The PDK used here is ASAP7 with modified .lib files: the timing, capacitance and power values were changed, while the .lef, .gds and wire RC files are unchanged. All results below are for the modified .lib, and differ from what the original PDK gives.

--- config.mk ---
export PLATFORM = asap7
export DESIGN_NAME = reg_file_2r1w
export DESIGN_NICKNAME = d
export VERILOG_FILES = /design/src/rtl/regfile_pkg.sv /design/src/rtl/rf_read_port.sv /design/src/rtl/reg_file_2r1w.sv
export SDC_FILE = /design/constraint.sdc
export NUM_CORES = 1
export LEC_CHECK = 0
export BC_NLDM_LIB_FILES = /design/modified/asap7sc7p5t_AO_RVT_FF_nldm_211120.lib /design/modified/asap7sc7p5t_INVBUF_RVT_FF_nldm_220122.lib /design/modified/asap7sc7p5t_OA_RVT_FF_nldm_211120.lib /design/modified/asap7sc7p5t_SIMPLE_RVT_FF_nldm_211120.lib /design/modified/asap7sc7p5t_SEQ_RVT_FF_nldm_220123.lib
export CELL_PAD_IN_SITES_DETAIL_PLACEMENT = 1
export CELL_PAD_IN_SITES_GLOBAL_PLACEMENT = 2
export CORE_UTILIZATION = 42
export CORNER = BC
export CTS_BUF_LIST = BUFx8_ASAP7_75t_R BUFx16f_ASAP7_75t_R
export DETAILED_ROUTE_END_ITERATION = 12
export DONT_BUFFER_PORTS = 1
export PLACE_DENSITY = 0.84
export REMOVE_ABC_BUFFERS = 1
export SETUP_SLACK_MARGIN = 10.0
export SKIP_LAST_GASP = 1
export SLEW_MARGIN = 15
export SYNTH_ARGS = -nofsm -noshare
export SYNTH_HDL_FRONTEND = slang
export SYNTH_SLANG_ARGS = --single-unit
--- constraint.sdc ---
# times in ps, capacitances in fF
create_clock -name clk -period 295 [get_ports clk]
set_clock_uncertainty 20 [all_clocks]
set_input_delay 0 -clock clk [delete_from_list [all_inputs] [get_ports clk]]
set_output_delay 0 -clock clk [all_outputs]
set_load 0.5 [all_outputs]
--- src/rtl/regfile_pkg.sv ---
// Shared types and default sizing for the 2-read/1-write register file.
package regfile_pkg;

  localparam int DEF_WIDTH = 8;
  localparam int DEF_ADDR  = 2;

  typedef logic [DEF_ADDR-1:0]  addr_t;
  typedef logic [DEF_WIDTH-1:0] word_t;

endpackage

--- src/rtl/rf_read_port.sv ---
// One combinational read port: write bypass, busy bypass and reset masking.
// Optional macro REGFILE_ZERO_REG_EN forces address 0 to read as zero/not-busy.
module rf_read_port
  import regfile_pkg::*;
#(
  parameter int WIDTH = DEF_WIDTH,
  parameter int ADDR  = DEF_ADDR,
  parameter int DEPTH = 2 ** ADDR
) (
  input  logic                        rst,
  input  logic [DEPTH-1:0][WIDTH-1:0] regs,
  input  logic [DEPTH-1:0]            busy_vec,
  input  logic [ADDR-1:0]             addr,
  input  logic                        write_en,
  input  logic [ADDR-1:0]             write_addr,
  input  logic [WIDTH-1:0]            write_data,
  output logic [WIDTH-1:0]            data,
  output logic                        busy
);

  logic zero_hit;

`ifdef REGFILE_ZERO_REG_EN
  assign zero_hit = (addr == '0);
`else
  assign zero_hit = 1'b0;
`endif

  // A pending write retires its producer, so the bypassed busy is always 0.
  always_comb begin
    data = '0;
    busy = 1'b0;
    if (!rst && !zero_hit) begin
      if (write_en && (write_addr == addr)) begin
        data = write_data;
      end else begin
        data = regs[addr];
        busy = busy_vec[addr];
      end
    end
  end

endmodule

--- src/rtl/reg_file_2r1w.sv ---
// Register file with two bypassed read ports, one write port and a busy scoreboard.
// Optional macro REGFILE_ZERO_REG_EN hardwires register 0 to zero.
module reg_file_2r1w
  import regfile_pkg::*;
#(
  parameter int WIDTH = DEF_WIDTH,
  parameter int ADDR  = DEF_ADDR
) (
  input  logic             clk,
  input  logic             rst,
  input  logic             writeEnable,
  input  logic [ADDR-1:0]  writeAddr,
  input  logic [WIDTH-1:0] dIn,
  input  logic             reserveEnable,
  input  logic [ADDR-1:0]  reserveAddr,
  input  logic [ADDR-1:0]  readAddrA,
  input  logic [ADDR-1:0]  readAddrB,
  output logic [WIDTH-1:0] dOutA,
  output logic [WIDTH-1:0] dOutB,
  output logic             busyA,
  output logic             busyB
);

  localparam int DEPTH = 2 ** ADDR;

  logic [DEPTH-1:0][WIDTH-1:0] regs;
  logic [DEPTH-1:0]            busy;
  logic [DEPTH-1:0]            write_hit;
  logic [DEPTH-1:0]            reserve_hit;

  genvar gi;
  generate
    for (gi = 0; gi < DEPTH; gi++) begin : g_dec
`ifdef REGFILE_ZERO_REG_EN
      if (gi == 0) begin : g_zero
        assign write_hit[gi]   = 1'b0;
        assign reserve_hit[gi] = 1'b0;
      end else begin : g_norm
        assign write_hit[gi]   = writeEnable && (writeAddr == ADDR'(gi));
        assign reserve_hit[gi] = reserveEnable && (reserveAddr == ADDR'(gi));
      end
`else
      assign write_hit[gi]   = writeEnable && (writeAddr == ADDR'(gi));
      assign reserve_hit[gi] = reserveEnable && (reserveAddr == ADDR'(gi));
`endif
    end
  endgenerate

  // Reserve is applied after the write clear so a new producer wins.
  always_ff @(posedge clk or posedge rst) begin
    if (rst) begin
      regs <= '0;
      busy <= '0;
    end else begin
      for (int i = 0; i < DEPTH; i++) begin
        if (write_hit[i]) regs[i] <= dIn;
      end
      busy <= (busy & ~write_hit) | reserve_hit;
    end
  end

  rf_read_port #(.WIDTH(WIDTH), .ADDR(ADDR), .DEPTH(DEPTH)) u_port_a (
    .rst        (rst),
    .regs       (regs),
    .busy_vec   (busy),
    .addr       (readAddrA),
    .write_en   (writeEnable),
    .write_addr (writeAddr),
    .write_data (dIn),
    .data       (dOutA),
    .busy       (busyA)
  );

  rf_read_port #(.WIDTH(WIDTH), .ADDR(ADDR), .DEPTH(DEPTH)) u_port_b (
    .rst        (rst),
    .regs       (regs),
    .busy_vec   (busy),
    .addr       (readAddrB),
    .write_en   (writeEnable),
    .write_addr (writeAddr),
    .write_data (dIn),
    .data       (dOutB),
    .busy       (busyB)
  );

endmodule

--- asap7_excerpts/config.mk ---
# Excerpt of asap7/config.mk
# The design's config.mk overrides what is set with ?=.
export DONT_USE_CELLS          = *x1p*_ASAP7* *xp*_ASAP7*
export DONT_USE_CELLS          += SDF* ICG*
export MIN_ROUTING_LAYER       ?= M2
export MIN_CLK_ROUTING_LAYER   ?= M4
export MAX_ROUTING_LAYER       ?= M7
--- asap7_excerpts/tech.lef ---
# Excerpt of asap7/lef/asap7_tech_1x_201209.lef
LAYER M2
  TYPE ROUTING ;
  DIRECTION HORIZONTAL ;
  WIDTH 0.018 ;
  PITCH 0.045 0.036 ;
END M2
LAYER M3
  TYPE ROUTING ;
  DIRECTION VERTICAL ;
  PITCH 0.036 ;
  WIDTH 0.018 ;
END M3
LAYER M4
  TYPE ROUTING ;
  DIRECTION HORIZONTAL ;
  PITCH 0.048 ;
  WIDTH 0.024 ;
END M4
LAYER M5
  TYPE ROUTING ;
  DIRECTION VERTICAL ;
  PITCH 0.048 ;
  WIDTH 0.024 ;
END M5
LAYER M6
  TYPE ROUTING ;
  DIRECTION HORIZONTAL ;
  PITCH 0.064 ;
  WIDTH 0.032 ;
END M6
LAYER M7
  TYPE ROUTING ;
  DIRECTION VERTICAL ;
  PITCH 0.064 ;
  WIDTH 0.032 ;
  TYPE ROUTING ;
  DIRECTION VERTICAL ;
END M7
# Excerpt of asap7/lef/asap7sc7p5t_28_R_1x_220121a.lef
SITE asap7sc7p5t
  CLASS CORE ;
  SIZE 0.054 BY 0.270 ;
END asap7sc7p5t
--- asap7_excerpts/setRC.tcl ---
# Excerpt of asap7/setRC.tcl
# kohm/um and fF/um, for estimates until the routed wires are extracted.
set_layer_rc -layer M2 -resistance 4.62311E-02 -capacitance 1.84542E-01
set_layer_rc -layer M3 -resistance 3.63251E-02 -capacitance 1.53955E-01
set_layer_rc -layer M4 -resistance 2.03083E-02 -capacitance 1.89434E-01
set_layer_rc -layer M5 -resistance 1.93005E-02 -capacitance 1.71593E-01
set_layer_rc -layer M6 -resistance 1.18619E-02 -capacitance 1.76146E-01
set_layer_rc -layer M7 -resistance 1.25311E-02 -capacitance 1.47030E-01
set_wire_rc -signal -resistance 3.23151E-02 -capacitance 1.73323E-01
set_wire_rc -clock -resistance 5.13971E-02 -capacitance 1.44549E-01
--- asap7_excerpts/modified/cells.lib ---
/* Modified .lib (not the original ASAP7 values) */
/* An excerpt, not the whole library; the values are the modified ones that the flow read. Cells:
   for some kinds of gate, the type with the most total area after synthesis of the first run. It
   also covers part of the worst setup path after synthesis of the first run. Delay tables are given
   for some arcs of that path, cut to the rows and columns near its slews and loads. Where several
   tables fit an arc's edges, the slowest sets its delay; tables that set no delay on this path are
   left out. Further tables are examples, with their first few index points only. Units and nominal
   conditions, the same in each file, are given once. Other cells, attributes and tables are
   omitted. */
/* /design/modified/asap7sc7p5t_AO_RVT_FF_nldm_211120.lib (modified) */
library (asap7sc7p5t_AO_RVT_FF_nldm_211120) {
  delay_model : table_lookup;
  capacitive_load_unit (1,ff);
  leakage_power_unit : "1pW";
  time_unit : "1ps";
  voltage_unit : "1V";
  input_threshold_pct_fall : 50;
  input_threshold_pct_rise : 50;
  nom_voltage : 0.77;
  output_threshold_pct_fall : 50;
  output_threshold_pct_rise : 50;
  slew_lower_threshold_pct_fall : 10;
  slew_lower_threshold_pct_rise : 10;
  slew_upper_threshold_pct_fall : 90;
  slew_upper_threshold_pct_rise : 90;
  lu_table_template (delay_template_7x7_x1) {
    variable_1 : input_net_transition;
    variable_2 : total_output_net_capacitance;
  }
  cell (AO221x1_ASAP7_75t_R) {
    area : 0.1458;
    leakage_power () {
      value : 124.991;
    }
    pin (Y) {
      direction : output;
      function : "(A1 * A2) + (B1 * B2) + (C)";
      max_capacitance : 46.08;
      timing () {
        related_pin : "A1";
        timing_sense : positive_unate;
        timing_type : combinational;
        cell_rise (delay_template_7x7_x1) {
          index_1 ("5, 10, 20");
          index_2 ("0.72, 1.44, 2.88");
          values ( \
            "22.0839, 24.9179, 29.7882", \
            "23.5687, 26.4066, 31.2912", \
            "26.9361, 29.763, 34.6311" \
          );
        }
      }
    }
    pin (A1) {
      direction : input;
      capacitance : 0.424762;
    }
    pin (A2) {
      direction : input;
      capacitance : 0.397072;
    }
    pin (B1) {
      direction : input;
      capacitance : 0.462052;
    }
    pin (B2) {
      direction : input;
      capacitance : 0.435445;
    }
    pin (C) {
      direction : input;
      capacitance : 0.432874;
    }
  }
}
/* /design/modified/asap7sc7p5t_INVBUF_RVT_FF_nldm_220122.lib (modified) */
library (asap7sc7p5t_INVBUF_RVT_FF_nldm_211120) {
  lu_table_template (delay_template_7x7_x1) {
    variable_1 : input_net_transition;
    variable_2 : total_output_net_capacitance;
  }
  cell (BUFx2_ASAP7_75t_R) {
    area : 0.0729;
    pin (Y) {
      direction : output;
      function : "A";
      max_capacitance : 92.16;
      timing () {
        related_pin : "A";
        timing_sense : positive_unate;
        timing_type : combinational;
        cell_fall (delay_template_7x7_x1) {
          index_1 ("10, 20, 40");
          index_2 ("23.04, 46.08, 92.16");
          values ( \
            "78.7451, 129.618, 231.249", \
            "84.6112, 135.518, 237.16", \
            "94.3409, 145.205, 246.852" \
          );
        }
      }
    }
    pin (A) {
      direction : input;
      capacitance : 0.536649;
    }
  }
  cell (BUFx3_ASAP7_75t_R) {
    area : 0.08748;
    leakage_power () {
      value : 223.095;
    }
    pin (Y) {
      direction : output;
      function : "A";
      max_capacitance : 92.16;
    }
    pin (A) {
      direction : input;
      capacitance : 0.644967;
    }
  }
  cell (BUFx6f_ASAP7_75t_R) {
    area : 0.1458;
    pin (Y) {
      direction : output;
      function : "A";
      max_capacitance : 184.32;
      timing () {
        related_pin : "A";
        timing_sense : positive_unate;
        timing_type : combinational;
        cell_fall (delay_template_7x7_x1) {
          index_1 ("5, 10, 20");
          index_2 ("2.88, 5.76");
          values ( \
            "22.158, 25.2567", \
            "25.3937, 28.4698", \
            "31.2371, 34.3609" \
          );
        }
      }
    }
    pin (A) {
      direction : input;
      capacitance : 1.23984;
    }
  }
  cell (INVx1_ASAP7_75t_R) {
    area : 0.04374;
    leakage_power () {
      value : 62.6231;
    }
    pin (Y) {
      direction : output;
      function : "!A";
      max_capacitance : 46.08;
      timing () {
        related_pin : "A";
        timing_sense : negative_unate;
        timing_type : combinational;
        cell_fall (delay_template_7x7_x1) {
          index_1 ("5, 10");
          index_2 ("1.44, 2.88, 5.76");
          values ( \
            "9.5044, 14.4967, 24.4348", \
            "11.8257, 16.9409, 26.7822" \
          );
        }
      }
    }
    pin (A) {
      direction : input;
      capacitance : 0.663205;
    }
  }
}
/* /design/modified/asap7sc7p5t_OA_RVT_FF_nldm_211120.lib (modified) */
library (asap7sc7p5t_OA_RVT_FF_nldm_211120) {
  lu_table_template (delay_template_7x7_x1) {
    variable_1 : input_net_transition;
    variable_2 : total_output_net_capacitance;
  }
  power_lut_template (power_template_7x7_x1) {
    variable_1 : input_transition_time;
    variable_2 : total_output_net_capacitance;
  }
  cell (OA211x2_ASAP7_75t_R) {
    area : 0.11664;
    pin (Y) {
      direction : output;
      function : "(A1 * B * C) + (A2 * B * C)";
      max_capacitance : 92.16;
      timing () {
        related_pin : "C";
        timing_sense : positive_unate;
        timing_type : combinational;
        when : "(A1 * A2 * B)";
        cell_fall (delay_template_7x7_x1) {
          index_1 ("80, 160");
          index_2 ("1.44, 2.88, 5.76");
          values ( \
            "58.7707, 62.3492, 67.8636", \
            "78.9029, 82.8397, 88.8562" \
          );
        }
      }
    }
    pin (A1) {
      direction : input;
      capacitance : 0.449168;
    }
    pin (A2) {
      direction : input;
      capacitance : 0.473448;
    }
    pin (B) {
      direction : input;
      capacitance : 0.362724;
    }
    pin (C) {
      direction : input;
      capacitance : 0.371227;
    }
  }
  cell (OA21x2_ASAP7_75t_R) {
    area : 0.10206;
    leakage_power () {
      value : 250.993;
    }
    pin (Y) {
      direction : output;
      function : "(A1 * B) + (A2 * B)";
      max_capacitance : 92.16;
      internal_power () {
        related_pin : "B";
        when : "(!A1 * A2)";
        rise_power (power_template_7x7_x1) {
          index_1 ("5, 10, 20");
          index_2 ("1.44, 2.88");
          values ( \
            "0.355971, 0.372445", \
            "0.346298, 0.361678", \
            "0.338501, 0.349507" \
          );
        }
      }
    }
    pin (A1) {
      direction : input;
      capacitance : 0.513236;
    }
    pin (A2) {
      direction : input;
      capacitance : 0.538247;
    }
    pin (B) {
      direction : input;
      capacitance : 0.528146;
    }
  }
}
/* /design/modified/asap7sc7p5t_SIMPLE_RVT_FF_nldm_211120.lib (modified) */
library (asap7sc7p5t_SIMPLE_RVT_FF_nldm_250407) {
  lu_table_template (delay_template_7x7) {
    variable_1 : input_net_transition;
    variable_2 : total_output_net_capacitance;
  }
  power_lut_template (power_template_7x7) {
    variable_1 : input_transition_time;
    variable_2 : total_output_net_capacitance;
  }
  cell (AND2x4_ASAP7_75t_R) {
    area : 0.1458;
    cell_leakage_power : 387.5;
    leakage_power () {
      value : 387.5;
    }
    pin (Y) {
      direction : output;
      function : "(A * B)";
      max_capacitance : 184.32;
      timing () {
        related_pin : "A";
        timing_sense : positive_unate;
        timing_type : combinational;
        cell_rise (delay_template_7x7) {
          index_1 ("5, 10, 20");
          index_2 ("2.88, 5.76, 11.52");
          values ( \
            "25.9112, 30.4834, 38.3755", \
            "27.6949, 32.268, 40.1637", \
            "30.8088, 35.4089, 43.3615" \
          );
        }
      }
    }
    pin (A) {
      direction : input;
      capacitance : 1.20727;
    }
    pin (B) {
      direction : input;
      capacitance : 1.16341;
    }
  }
  cell (NAND2x1_ASAP7_75t_R) {
    area : 0.08748;
    cell_leakage_power : 105.883;
    leakage_power () {
      value : 105.883;
    }
    pin (Y) {
      direction : output;
      function : "(!A) + (!B)";
      max_capacitance : 46.08;
      timing () {
        related_pin : "A";
        timing_sense : negative_unate;
        timing_type : combinational;
        cell_rise (delay_template_7x7) {
          index_1 ("5, 10");
          index_2 ("0.72, 1.44, 2.88");
          values ( \
            "10.4692, 13.1722, 18.4266", \
            "12.6819, 15.4011, 20.6912" \
          );
        }
      }
      internal_power () {
        related_pin : "B";
        rise_power (power_template_7x7) {
          index_1 ("5, 10, 20");
          index_2 ("0.72, 1.44");
          values ( \
            "0.279711, 0.305815", \
            "0.255113, 0.277761", \
            "0.246417, 0.259966" \
          );
        }
      }
    }
    pin (A) {
      direction : input;
      capacitance : 0.798445;
    }
    pin (B) {
      direction : input;
      capacitance : 0.799607;
    }
  }
  cell (OR3x1_ASAP7_75t_R) {
    area : 0.08748;
    cell_leakage_power : 151.438;
    leakage_power () {
      value : 151.438;
    }
    pin (Y) {
      direction : output;
      function : "(A) + (B) + (C)";
      max_capacitance : 46.08;
      timing () {
        related_pin : "A";
        timing_sense : positive_unate;
        timing_type : combinational;
        cell_rise (delay_template_7x7) {
          index_1 ("5, 10, 20");
          index_2 ("0.72, 1.44");
          values ( \
            "15.3777, 18.5818", \
            "17.544, 20.7521", \
            "20.5029, 23.7573" \
          );
        }
      }
    }
    pin (A) {
      direction : input;
      capacitance : 0.692917;
    }
    pin (B) {
      direction : input;
      capacitance : 0.649978;
    }
    pin (C) {
      direction : input;
      capacitance : 0.685044;
    }
  }
  cell (TIEHIx1_ASAP7_75t_R) {
    area : 0.04374;
    cell_leakage_power : 0.968628;
    leakage_power () {
      value : 0.968628;
    }
    pin (H) {
      direction : output;
      function : "1";
    }
  }
  cell (XNOR2x1_ASAP7_75t_R) {
    area : 0.17496;
    cell_leakage_power : 169.586;
    leakage_power () {
      value : 169.586;
    }
    pin (Y) {
      direction : output;
      function : "(A * B) + (!A * !B)";
      max_capacitance : 46.08;
      timing () {
        related_pin : "A";
        timing_sense : non_unate;
        timing_type : combinational;
        cell_rise (delay_template_7x7) {
          index_1 ("5, 10, 20");
          index_2 ("0.72, 1.44");
          values ( \
            "9.71155, 12.3065", \
            "11.7658, 14.3119", \
            "15.0095, 18.1658" \
          );
        }
      }
    }
    pin (A) {
      direction : input;
      capacitance : 1.31135;
    }
    pin (B) {
      direction : input;
      capacitance : 1.32541;
    }
  }
}
/* /design/modified/asap7sc7p5t_SEQ_RVT_FF_nldm_220123.lib (modified) */
library (asap7sc7p5t_SEQ_RVT_FF_nldm_220123) {
  lu_table_template (delay_template_7x7) {
    variable_1 : input_net_transition;
    variable_2 : total_output_net_capacitance;
  }
  power_lut_template (passive_power_template_7x1) {
    variable_1 : input_transition_time;
  }
  cell (DFFASRHQNx1_ASAP7_75t_R) {
    area : 0.37908;
    leakage_power () {
      value : 215.458;
    }
    pin (QN) {
      direction : output;
      function : "IQN";
      max_capacitance : 46.08;
      timing () {
        related_pin : "CLK";
        timing_sense : non_unate;
        timing_type : rising_edge;
        cell_rise (delay_template_7x7) {
          index_1 ("5, 10");
          index_2 ("0.72, 1.44");
          values ( \
            "62.4352, 68.4041", \
            "64.9957, 70.9817" \
          );
        }
      }
    }
    pin (CLK) {
      direction : input;
      capacitance : 0.457868;
      internal_power () {
        when : "(!D * !RESETN * !SETN * !QN)";
        rise_power (passive_power_template_7x1) {
          index_1 ("5, 10");
          values ( \
            "0.424815, 0.418668" \
          );
        }
      }
    }
    pin (D) {
      direction : input;
      capacitance : 0.56732;
    }
    pin (RESETN) {
      direction : input;
      capacitance : 0.730647;
    }
    pin (SETN) {
      direction : input;
      capacitance : 1.05966;
    }
    ff (IQN,IQNN) {
      clear : "!SETN";
      clocked_on : "CLK";
      next_state : "!D";
      preset : "!RESETN";
    }
  }
}
Results with the modified .lib:
# --- After elaboration in Yosys (flattened, before gate mapping) ---
# Index checks and enable logic that the tools add are counted.
totals:
  reg_bits: 36
  latchBits: 0
  ramBits: 0
  rom_bits: 0
  inputBits: 20
  output_inout_bits: 18
  wordCells: 46
  memories: 0
op_classes:
  addsub: 0
  n_mul: 0
  div: 0
  n_lt_le_gt_ge: 2
  n_eq_ne: 8
  shift: 0
  n_mux: 16
  bitwise_logic: 3
  reduce_logical: 12
op_table:
  columns: ["operator", "n"]
  rows:
  - ["8-bit 2-to-1 mux", 6]
  - ["8-bit binary-select mux with 2-bit select", 2]
  - ["1-bit logical AND", 10]
  - ["2-bit == test (second input constant)", 4]
  - ["2-bit by 3-bit less-than comparator with 1-bit output (second input constant)", 2]
  - ["1-bit 2-to-1 mux", 6]
  - ["4-bit AND", 1]
  - ["1-bit binary-select mux with 2-bit select", 2]
  - ["2-bit by 1-bit == test with 1-bit output (second input constant)", 2]
  - ["2-bit == test", 2]
  - ["2-bit zero test", 2]
  - ["4-bit NOT", 1]
  - ["4-bit OR", 1]

# --- Logic depth before layout (Yosys ltp) ---
# Gate-level depths: netlist of the first run.
depth:
  ltp_word: 5
  ltp_mapped: 7
  depth_no_buf: 4

# --- By module ---
# A second synthesis of the first run with hierarchy kept.
hier_totals:
  cells_unflattened: 352
  area_unflattened_um2: 41.159
modules_own_cells:
  columns: ["module", "n_inst", "cells_each", "area_per_inst_um2", "seq_area_each_um2"]
  rows:
  - ["reg_file_2r1w", 1, 170, 24.567, 13.647]
  - ["rf_read_port", 2, 91, 8.296, 0.000]

# --- Worst setup path after synthesis of the first run ---
# OpenSTA, ideal clock, no wires.
synth_timing:
  path_type: "input to output"
  from: "input rst"
  to: "output dOutB[4]"
  t_arrival_ps: 219.6
  required_time_ps: 275.0
  setup_slack_ps: 55.4
  stages: 4
  path_buffers: 2
  cell_sequence: "INVx1 BUFx2 OA211x2 BUFx6f"
synth_via:
  elab_chain_cells: 1
synth_lines:
  columns: ["element", "line_no", "text"]
  rows:
  - ["start: declaration", "reg_file_2r1w.sv:10", "input logic rst,"]
  - ["8-bit 2-to-1 mux", "rf_read_port.sv:33", "if (!rst && !zero_hit) begin"]
  - ["end: declaration", "reg_file_2r1w.sv:19", "output logic [WIDTH-1:0] dOutB,"]
# Every way passes these cells.

# --- Final worst setup path of the first run ---
layout_timing:
  from: "register regs[29] (netlist bit)"
  to: "output dOutA[5]"
layout_via:
  elab_chain_cells: 4
layout_lines:
  columns: ["element", "line_no", "text"]
  rows:
  - ["start: declaration", "reg_file_2r1w.sv:26", "logic [DEPTH-1:0][WIDTH-1:0] regs;"]
  - ["start signal: indexed assignment", "reg_file_2r1w.sv:56", "if (write_hit[i]) regs[i] <= dIn;"]
  - ["8-bit binary-select mux with 2-bit select", "rf_read_port.sv:37", "data = regs[addr];"]
  - ["8-bit 2-to-1 mux (implied by the code)", "rf_read_port.sv:37", null]
  - ["8-bit 2-to-1 mux", "rf_read_port.sv:34", "if (write_en && (write_addr == addr)) begin"]
  - ["8-bit 2-to-1 mux", "rf_read_port.sv:33", null]
  - ["end: declaration", "reg_file_2r1w.sv:18", "output logic [WIDTH-1:0] dOutA,"]
# Every way passes these cells. The select of a mux whose other input is x is not followed.

# --- Use of the excerpt's cells after synthesis of the first run ---
synth_cell_usage:
  columns: ["cell_type", "n", "area_um2"]
  rows:
  - ["DFFASRHQNx1", 36, 13.647]
  - ["NAND2x1", 68, 5.949]
  - ["OA21x2", 48, 4.899]
  - ["OA211x2", 38, 4.432]
  - ["AO221x1", 16, 2.333]
  - ["BUFx3", 22, 1.925]
  - ["INVx1", 27, 1.181]
  - ["BUFx6f", 6, 0.875]
  - ["BUFx2", 10, 0.729]
  - ["OR3x1", 4, 0.350]
  - ["XNOR2x1", 2, 0.350]
  - ["AND2x4", 2, 0.292]
  - ["TIEHIx1", 1, 0.044]
  - ["other types (6)", 13, 1.895]
  - ["total", 293, 38.899]

# --- Slew, load and delay along the worst setup path after synthesis of the first run ---
# OpenSTA, ideal clock, no wires.
synth_launch:
  path_type: "input to output"
  port_arrival_ps: 0.0
synth_path_arcs:
  columns: ["cell_type", "arc", "edges", "in_slew_ps", "fanout", "output_load_fF", "arc_delay_ps"]
  rows:
  - ["INVx1", "A -> Y", "rise -> fall", 0.0, 10, 3.82, 15.3]
  - ["BUFx2", "A -> Y", "fall -> fall", 29.1, 45, 29.48, 103.3]
  - ["OA211x2", "C -> Y", "fall -> fall", 143.3, 1, 1.24, 74.2]
  - ["BUFx6f", "A -> Y", "fall -> fall", 17.0, 1, 0.50, 26.9]
synth_capture:
  t_arrival_ps: 219.6
  required_time_ps: 275.0
  setup_slack_ps: 55.4

Results with the modified .lib:
==> impl_metrics.yaml, run 1 <==
status:
  status: "complete, but fails checks"
  violations: "hold timing"
floorplanning:
  start_util_pct: 43.07
  die_area_um2: 135.1
  die_h_um: 11.62
  core_um2: 90.32
  die_w_um: 11.62
  io_pins: 38
  row_count: 35
detailed_routing:
  drc: 0
  drtAntennaViolNets: 0
  drt_wl_total_um: 960
  vias: 2982
  drtPass1Iterations: 4
  routed-wl-m4_um: 83
  wl_per_cell_um: 2.162
  vias_per_cell: 6.716
  wl_m2_um: 352
  drt_iter0_drc: 106
  wl_m3_um: 494
yosys:
  yosysTopAreaCell: "DFFASRHQNx1"
  synth_area_leaders: "DFFASRHQNx1 35%, NAND2x1 15%, OA21x2 13%"
  synth_top_area_share_pct: 35.08
  synth-xor-area-share_pct: 1.724
  syn_area_per_cell_um2: 0.1328
  synth-simple-area-share_pct: 17.69
  synth_comb_area_leader: "compound AO/OA/AOI/OAI gates"
  ys_warn_count: 1
  synth_cell_types: 19
  synthCells: 293
  synth_fa_ha_area_share_pct: 0
  synth_compound_area_share_pct: 31.18
  syn_area_um2: 38.90
  synth-seq-cells: 36
  synth-seq-area-share_pct: 35.08
global_routing:
  grt_overflow: 0
  grt_pass1_wl_mm: 1.492
  grt_usage_pct: 8.845
  grt_pass1_vias: 2895
  grt_max_degree: 38
placed_design:
  gp_congestion: 0.5575
  pre_cts_ws_ps: 93.71
  port_buffers: 0
  dpl.hpwl_um: 560.8
finish:
  fin_nets: 393
  areaGrowthSynthToFinish_pct: 15.93
  final_cell_mix: "79 x BUFx2, 68 x NAND2x1, 48 x OA21x2"
  mostFrequentLayoutCell: "BUFx2"
  n_fill_cell: 656
  multi_input_area_um2: 19.68
  seq_area_um2: 13.65
  antennaDiodeCount: 0
  layout-drive-gt1-share_pct: 48.40
critical_path:
  critPathSlowestCell: "DFFASRHQNx1"
  cp.arrival_ps: 255
  start_kind: "flip-flop"
  worst_ep_required_time_ps: 275
  crit_type: "flip-flop to output port"
  critPathMaxFanout: 3
  endpoint_kind: "output port"
  critPathMaxStageDelay_ps: 86
  cp_common_cell: "OA211x2"
  cp_cell_sequence: "NAND2x1 > OA211x2 > AO221x1 > OA211x2"
timing:
  rsz0062_at_grt: "false"
  worst_slack_ps: 19.88
  period_share_pct: 93.26
  fmax_mhz: 3635
  slew_headroom_pct: 50.91
  final_max_slew_viol_count: 0
  tightest_slew_ps: 157.1
  setup_tns_ps: 0
  holdWs_ps: -0.09245
  layout_min_cycle_time_ps: 275.1
  hold_viol_final: 1
  setup_viol: 0
clock_network:
  path_clk_slew_ps: 22
  cts_inserted_buffers: 5
  htree_levels: 2
  clock_latency_ps: 72
  tritoncts_num_sinks: 36
  cts_root_buffer: "BUFx8"
  cts_setup_buffers: 0
  cts_tree: "built"
  clockBufferDepth: 2
job:
  cap_violations: 0
pwr:
  p_total_w: 0.0007004
  ir_drop_mv: 3.959
  leakagePower_nw: 37.32
  swShare_pct: 23.16
  p_per_area_nw_per_um2: 15530
  pwr-share-seq_pct: 40.3
  p_int_w: 0.0005382
  p_comb_share_pct: 36.1
  clockPowerShare_pct: 23.6
  power_switching_w: 0.0001622
hold_path:
  hold_path_class: "primary input to output port"
-- flip-flops by register name, indices dropped and copies added, names as in the netlist --
signal,cells
regs,32
busy,4
-- power groups by stage --
stage	Sequential [W]	Combinational (W)	Clock [W]
CTS	0.000282	0.000252	0.000166
global placement	0.000288	0.000202	0
floorplan	0.000286	0.000190	0
finish	0.000282	0.000253	0.000166
detailed placement	0.000289	0.000204	0
global route	0.000285	0.000263	0.000171
-- cell type report --
class	instances	share of cell area [%]
clock inverter	3	0.3880
tie	36	3.492
tap	70	4.526
multi-input combinational	186	43.65
timing repair buffer	80	12.96
inverter	28	2.780
clock buffer	5	1.940
sequential	36	30.26
-- through the flow --
| step | hold slack, ps | std cells | instance area, µm² | utilization (%) |
|---|---|---|---|---|
| after CTS | 0.02569 | 444 | 45.10 | 49.93 |
| after detailed placement | -19.65 | 357 | 38.29 | 42.39 |
| after floorplan | -20.40 | 286 | 36.14 | - |
| after global placement | -19.85 | 357 | 38.29 | 42.39 |
| after global routing | 0.3822 | 444 | 45.10 | 49.93 |
| final | -0.09245 | 444 | 45.10 | 49.93 |
-- path summary, 6_finish.rpt --
check	slack, ps	startpoint	to	cells past startpoint
setup / recovery	20	regs[29]$_DFFE_PP0P_	dOutA[5]	4
hold / removal	-0.09	dIn[3]	dOutA[3]	1
setup reg to reg	62	busy[3]$_DFF_PP0_	busy[3]$_DFF_PP0_	5
hold reg to reg	54	regs[0]$_DFFE_PP0P_	regs[0]$_DFFE_PP0P_	2
max in group asynchronous	169	rst	regs[11]$_DFFE_PP0P_	5
min in group asynchronous	24	rst	regs[14]$_DFFE_PP0P_	5
-- cell families after synthesis --
logic type	Yosys count
buffers and inverters	70
DFF	36
AOI/OAI and AO/OA	106
and+or+nand+nor	76
xor gates and xnor gates	4
other	1
-- what timing repair did --
item / CTS / global route
setup endpoints to repair: 0 / 0
hold buffers: 79 / 0
hold endpoints to repair: 78 / 0
gates resized for setup: 0 / 0
-- layer usage --
layer	part of all wire, %	vias to the layer above	global-route usage, %
M5	3.1	0	2.326
M3	51	149	19.33
M6	0	0	0
M7	0	-	0
M1	-	1115	-
M4	8.6	25	2.926
M2	37	1693	18.25
-- Yosys cell counts --
library cell and number:
AND2x4 2, AO221x1 16, AO32x1 4, BUFx12f 2, BUFx2 10, BUFx3 22, BUFx4f 2, BUFx6f 6
DFFASRHQNx1 36, INVx1 27, INVx2 1, NAND2x1 68, NAND2x2 2, OA211x2 38, OA21x2 48, OR3x1 4
TIEHIx1 1, XNOR2x1 2, XNOR2x2 2
-- worst max-delay path: cells and delay by family (launching register included) --
family	cells	cell delay, ps
flops	1	86
simple gates	1	11
compound gates	3	85
(Power assumes the default switching activity.)
==> inputs of run 2 (changes only) <==
--- a/config.mk
+++ b/config.mk
@@ -13,11 +13,11 @@
 export CTS_BUF_LIST = BUFx8_ASAP7_75t_R BUFx16f_ASAP7_75t_R
 export DETAILED_ROUTE_END_ITERATION = 12
 export DONT_BUFFER_PORTS = 1
-export PLACE_DENSITY = 0.84
+export PLACE_DENSITY_LB_ADDON = 0.1
 export REMOVE_ABC_BUFFERS = 1
 export SETUP_SLACK_MARGIN = 10.0
 export SKIP_LAST_GASP = 1
-export SLEW_MARGIN = 15
+export SLEW_MARGIN = 20
 export SYNTH_ARGS = -nofsm -noshare
 export SYNTH_HDL_FRONTEND = slang
 export SYNTH_SLANG_ARGS = --single-unit
Results with the modified .lib:
==> run 2 against run 1 <==
Net effect: the run still ends with hold timing unresolved; core utilization up 0.52 points; clock power up 19%; count of clock-buffer cells in the layout up 2; combinational power about the same; routed wire length up 3.6%; non-clock buffer count up 3; sequential share of layout area down 0.31 points; register-to-register slack better by 7 ps; hold slack worse by 0.15 ps; via count up 1.2%; power up 4.6%; worst setup slack better by 1.4 ps.
==> impl_metrics.yaml, run 2 (same netlist as run 1, synthesis figures left out) <==
status:
  status: "complete, but fails checks"
  violations: "hold timing"
critical_path:
  r2r_slack_ps: 69
  cp.depth: 4
  ff2ff_path_depth: 5
  r2r-end: "busy[2]$_DFF_PP0_"
  cp.arrival_ps: 254
  r2r-start: "busy[2]$_DFF_PP0_"
  crit_type: "flip-flop to output port"
  critPathSlowestCell: "DFFASRHQNx1"
  startpoint: "regs[25]$_DFFE_PP0P_"
  cp_common_cell: "OA211x2"
  endpoint: "dOutB[1]"
  cp_cell_sequence: "NAND2x1 > OA211x2 > AO221x1 > OA211x2"
  critical_path_buf_inv_count: 0
  start_kind: "flip-flop"
  crit_family: "flip-flops"
  critPathMaxStageDelay_ps: 86
  worst_ep_required_time_ps: 275
  critPathMaxFanout: 3
  endpoint_kind: "output port"
clock_network:
  cts_inserted_buffers: 5
  cts_tree: "built"
  tritoncts_num_sinks: 36
  cts_resized: 0
  cts_root_buffer: "BUFx8"
  clock_latency_ps: 71
  clockBufferDepth: 2
  htree_levels: 2
  path_clk_slew_ps: 22
finish:
  largest_reg_flops: 32
  fin_nets: 396
  seq_area_um2: 13.65
  areaGrowthSynthToFinish_pct: 17.13
  mostFrequentLayoutCell: "BUFx2"
  n_fill_cell: 656
  antennaDiodeCount: 0
  layout-drive-gt1-share_pct: 49.07
  final_cell_mix: "82 x BUFx2, 68 x NAND2x1, 48 x OA21x2"
  regMostFlops: "regs"
  multi_input_area_um2: 19.68
  reg.largest.list: "regs (32), busy (4)"
  fin_area_um2: 45.56
global_routing:
  grt_overflow: 0
  grt_usage_pct: 9.097
  grt_pass1_wl_mm: 1.523
  grt_pass1_vias: 2968
  grt_max_degree: 38
floorplanning:
  row_count: 35
  die_w_um: 11.62
  core_um2: 90.32
  die_h_um: 11.62
  die_area_um2: 135.1
  start_util_pct: 43.07
  io_pins: 38
timing:
  rsz0062_at_grt: "false"
  period_share_pct: 92.79
  hold_viol_final: 2
  layout_min_cycle_time_ps: 273.7
  setup_viol: 0
  holdWs_ps: -0.2384
  setup_tns_ps: 0
  fmax_mhz: 3653
  tightest_slew_ps: 157.6
  final_max_slew_viol_count: 0
  slew_headroom_pct: 50.76
detailed_routing:
  drtPass1Iterations: 4
  drt_wl_total_um: 995
  drt_iter0_drc: 90
  vias_per_cell: 6.754
  wl_per_cell_um: 2.226
  vias: 3019
  drc: 0
  drtAntennaViolNets: 0
hold_path:
  hold_path_class: "primary input to output port"
  min-delay-start: "dIn[3]"
placed_design:
  dpl.hpwl_um: 550.8
  dpl_cell_area_um2: 38.29
  port_buffers: 0
  gp_congestion: 0.5200
pwr:
  ir_drop_mv: 3.363
  leakagePower_nw: 37.96
  p_per_area_nw_per_um2: 16080
job:
  cap_violations: 0
-- run 2: cell types whose count changed in the layout (fill, tap and decap cells not counted) --
cell   before  now
INVx2       3    2
INVx1      27   26
BUFx8       5    7
BUFx2      79   82
-- run 2: where the power goes --
group / switching (W) / total, W / internal [W]
combinational: 0.0000711 / 0.000253 / 0.000182
sequential: 0.0000246 / 0.000282 / 0.000258
clock: 0.0000637 / 0.000197 / 0.000134
total: 0.000159 / 0.000733 / 0.000573
-- run 2: worst reg2reg max path: cells and delay by family (launching register included) --
family | cells | stage delay [ps]
buffers and inverters | 4 | 97
flip-flops | 1 | 70
AO/OA/AOI/OAI | 1 | 22
-- run 2: cell type report --
cell class              count  share of cell area [%]
repair buffers             83                   13.31
multi-input cells         186                   43.20
well taps                  70                   4.480
inverters                  28                   2.752
clock buffers               7                   2.688
clock inverters             1                  0.1600
flip-flops and latches     36                   29.95
tie cells                  36                   3.456
-- run 2: repair_timing --
action | 4_1_cts | 5_1_grt
hold buffers | 82 | 0
setup buffers | 0 | 0
hold endpoints to repair | 80 | 0
-- run 2: worst min-delay path by stage --
stage,to,slack [ps],cells after the start
floorplan,busy[1]$_DFF_PP0_,-20,1
global placement,busy[2]$_DFF_PP0_,-20,1
global route,dOutA[3],0.06,1
finish,dOutA[3],-0.2,1
detailed placement,busy[2]$_DFF_PP0_,-20,1
CTS,dOutA[3],0.05,1
-- run 2: stage by stage --
stage	setup slack (ps)	hold WS, ps	instances	utilization (%)	total power, W
global placement	95.57	-20.05	357	42.39	0.0004912
global route	14.93	0.05766	447	50.44	0.0007520
finish	21.27	-0.2384	447	50.44	0.0007329
detailed placement	93.72	-19.93	357	42.39	0.0004923
floorplan	68.87	-20.40	286	-	0.0004766
CTS	21.24	0.05169	447	50.44	0.0007337
-- run 2: layer usage --
metal	track usage [%]	wire (µm)	part of all wire (%)
M3	19.29	495	50
M4	2.719	79	7.9
M6	0	0	0
M7	0	0	0
M2	19.87	388	39
M5	2.265	32	3.2
==> inputs of run 3 (changes only) <==
--- a/config.mk
+++ b/config.mk
@@ -8,7 +8,7 @@
 export BC_NLDM_LIB_FILES = /design/modified/asap7sc7p5t_AO_RVT_FF_nldm_211120.lib /design/modified/asap7sc7p5t_INVBUF_RVT_FF_nldm_220122.lib /design/modified/asap7sc7p5t_OA_RVT_FF_nldm_211120.lib /design/modified/asap7sc7p5t_SIMPLE_RVT_FF_nldm_211120.lib /design/modified/asap7sc7p5t_SEQ_RVT_FF_nldm_220123.lib
 export CELL_PAD_IN_SITES_DETAIL_PLACEMENT = 1
 export CELL_PAD_IN_SITES_GLOBAL_PLACEMENT = 2
-export CORE_UTILIZATION = 42
+export CORE_UTILIZATION = 44
 export CORNER = BC
 export CTS_BUF_LIST = BUFx8_ASAP7_75t_R BUFx16f_ASAP7_75t_R
 export DETAILED_ROUTE_END_ITERATION = 12
@@ -20,4 +20,6 @@
 export SLEW_MARGIN = 20
 export SYNTH_ARGS = -nofsm -noshare
 export SYNTH_HDL_FRONTEND = slang
+export SYNTH_HIERARCHICAL = 1
+export SYNTH_MINIMUM_KEEP_SIZE = 0
 export SYNTH_SLANG_ARGS = --single-unit
==> constraint.sdc (replaced) <==
# times in ps, capacitances in fF
create_clock -name clk -period 350 [get_ports clk]
set_clock_uncertainty 20 [all_clocks]
set_input_delay 0 -clock clk [delete_from_list [all_inputs] [get_ports clk]]
set_output_delay 0 -clock clk [all_outputs]
set_load 0.5 [all_outputs]
Results with the modified .lib:
==> run 3 against run 2 <==
Net effect: register-to-register slack improved by 66 ps; sequential power down 18%; count of clock-buffer cells in the layout unchanged; combinational power down 16%; core utilization grew 3.4 points; flip-flop and latch count unchanged; critical endpoint is now busyA; highest routed layer unchanged; final area rose by 7.3%; sequential share of layout area shrank 2.0 points; the flow now finishes without violations; synthesized cell count grew 20%; cell count is 15% higher; area after synthesis up 5.8%; worst setup slack better by 43 ps.
==> impl_metrics.yaml, run 3 <==
yosys:
  yosysMostFrequentCell: "INVx1"
  ys_warn_count: 34
  synth_commonest_cells: "87 x INVx1, 62 x NAND2x1, 36 x DFFASRHQNx1, 36 x OA211x2, 25 x OR3x1"
  synthFlopType: "DFFASRHQNx1"
  syn_area_per_cell_um2: 0.1169
  synthCells: 352
  async_flop_share_pct: 100.0
  synth-seq-area-share_pct: 33.16
  synth_cell_types: 26
  synth_area_leaders: "DFFASRHQNx1 33%, NAND2x1 13%, OA211x2 10%"
  synth-seq-cells: 36
  synth_top_area_share_pct: 33.16
  yosysTopAreaCell: "DFFASRHQNx1"
  syn_area_um2: 41.16
timing:
  layout_min_cycle_time_ps: 286.2
  tightest_slew_ps: 179.8
  setup_viol: 0
  final_max_slew_viol_count: 0
  fmax_mhz: 3494
  slew_headroom_pct: 43.82
  rsz0062_at_grt: "false"
  period_share_pct: 81.76
  setup_tns_ps: 0
  hold_viol_final: 0
pwr:
  ir_drop_mv: 2.711
  leakagePower_nw: 43.90
  p_per_area_nw_per_um2: 12350
detailed_routing:
  drt_wl_total_mm: 1.058
  drc: 0
  wl_per_cell_um: 2.050
  drt_iter0_drc: 59
  wl_m2_um: 403
  vias: 3303
  routed-wl-m4_um: 85
  vias_per_cell: 6.401
  wl_m3_um: 547
  drtAntennaViolNets: 0
  drtPass1Iterations: 3
finish:
  layout-drive-gt1-share_pct: 33.41
  areaGrowthSynthToFinish_pct: 18.78
  final_cell_mix: "87 x INVx1, 74 x BUFx2, 62 x NAND2x1"
  fin_nets: 466
  antennaDiodeCount: 0
  largest_reg_flops: 32
  regMostFlops: "regs"
  fin_area_um2: 48.89
  mostFrequentLayoutCell: "INVx1"
  reg.largest.list: "regs (32), busy (4)"
critical_path:
  crit_type: "flip-flop to output port"
  r2r_slack_ps: 134
  critPathMaxFanout: 2
  cp_common_cell: "INVx1"
  critPathMaxStageDelay_ps: 79
  critical_path_buf_inv_count: 2
  crit_family: "flip-flops"
  cp_cell_sequence: "INVx1 > NAND2x1 > OA211x2 > OR4x1 > INVx1"
  worst_ep_required_time_ps: 330
  start_kind: "flip-flop"
  critPathSlowestCell: "DFFASRHQNx1"
  endpoint_kind: "output port"
  cp.arrival_ps: 266
hold_path:
  hold_path_class: "primary input to output port"
clock_network:
  tritoncts_num_sinks: 36
  cts_resized: 0
  cts_root_buffer: "BUFx8"
  htree_levels: 2
  path_clk_slew_ps: 20
  cts_tree: "built"
  clock_latency_ps: 70
  clockBufferDepth: 2
  cts_inserted_buffers: 5
global_routing:
  grt_overflow: 0
  grt_pass1_wl_mm: 1.636
  grt_pass1_vias: 3207
  grt_max_degree: 38
  grt_usage_pct: 9.626
floorplanning:
  io_pins: 38
  die_h_um: 11.67
  die_w_um: 11.67
  row_count: 35
  core_um2: 90.83
  die_area_um2: 136.2
  start_util_pct: 45.31
placed_design:
  dpl.hpwl_um: 636.5
  port_buffers: 0
  dpl_cell_area_um2: 42.27
  gp_congestion: 0.5414
job:
  cap_violations: 0
status:
  status: "completed"
## run 3: cell count changes after synthesis, moves of 3 or more
cell	before	now
AND4x1	0	8
AO221x1	16	0
AOI21x1	0	24
BUFx2	10	13
BUFx3	22	1
INVx1	27	87
NAND2x1	68	62
OA21x2	48	24
OR3x1	4	25
OR4x1	0	10
## run 3: per-stage QoR
step	std cells	power, W	util [%]	hold WS, ps	setup slack, ps
global route	516	0.0006196	53.82	4.082	51.89
finish	516	0.0006037	53.82	1.791	63.83
global placement	435	0.0004049	46.53	-30.38	145.4
detailed placement	435	0.0004074	46.53	-30.26	142.2
CTS	516	0.0006038	53.82	2.224	61.24
floorplan	364	0.0003931	-	-30.91	150.6
## run 3: repair_timing
action,4_1_cts,5_1_grt
setup buffers,0,0
hold buffers,74,0
endpoints found under the hold margin,68,0
## run 3: layout make-up
type | instances | area [µm²]
multi-input cells | 203 | 20.98
flip-flops and latches | 36 | 13.65
repair buffers | 75 | 5.482
fillers | 736 | 41.95
inverters | 89 | 3.937
clock buffers | 7 | 1.225
tie cells | 36 | 1.575
well taps | 70 | 2.041
## run 3: cells by family (layout without fill, tap and decap cells)
family	Yosys count	count (layout)	synth area share [%]
compound gates	88	88	24.23
xor+xnor	4	4	1.629
buf+inv	112	171	15.76
flops	36	36	33.16
other cells	1	36	0.1063
simple gates	111	111	25.12
## run 3: worst paths after layout
check                                        to  depth (start not counted)                 start
max                                       busyA                          5     busy[2]$_DFF_PP0_
min                                       busyA                          2                   rst
max reg2reg                   busy[0]$_DFF_PP0_                          4     busy[0]$_DFF_PP0_
min reg2reg                regs[10]$_DFFE_PP0P_                          1  regs[10]$_DFFE_PP0P_
max in group asynchronous   regs[2]$_DFFE_PP0P_                          3                   rst
min in group asynchronous     busy[3]$_DFF_PP0_                          2                   rst
## run 3: per-layer routing
metal | vias to the layer above | share of wire [%] | global-route usage, %
M1 | 1285 | - | -
M2 | 1845 | 38 | 21.34
M3 | 149 | 52 | 20.88
M4 | 24 | 8.0 | 2.483
M5 | 0 | 2.0 | 1.714
M6 | 0 | 0 | 0
M7 | - | 0 | 0
## run 3: power breakdown
part | switching, W | internal [W]
Sequential | 0.0000125 | 0.000218
Clock | 0.0000501 | 0.000110
Combinational | 0.0000841 | 0.000129
Total | 0.000147 | 0.000457
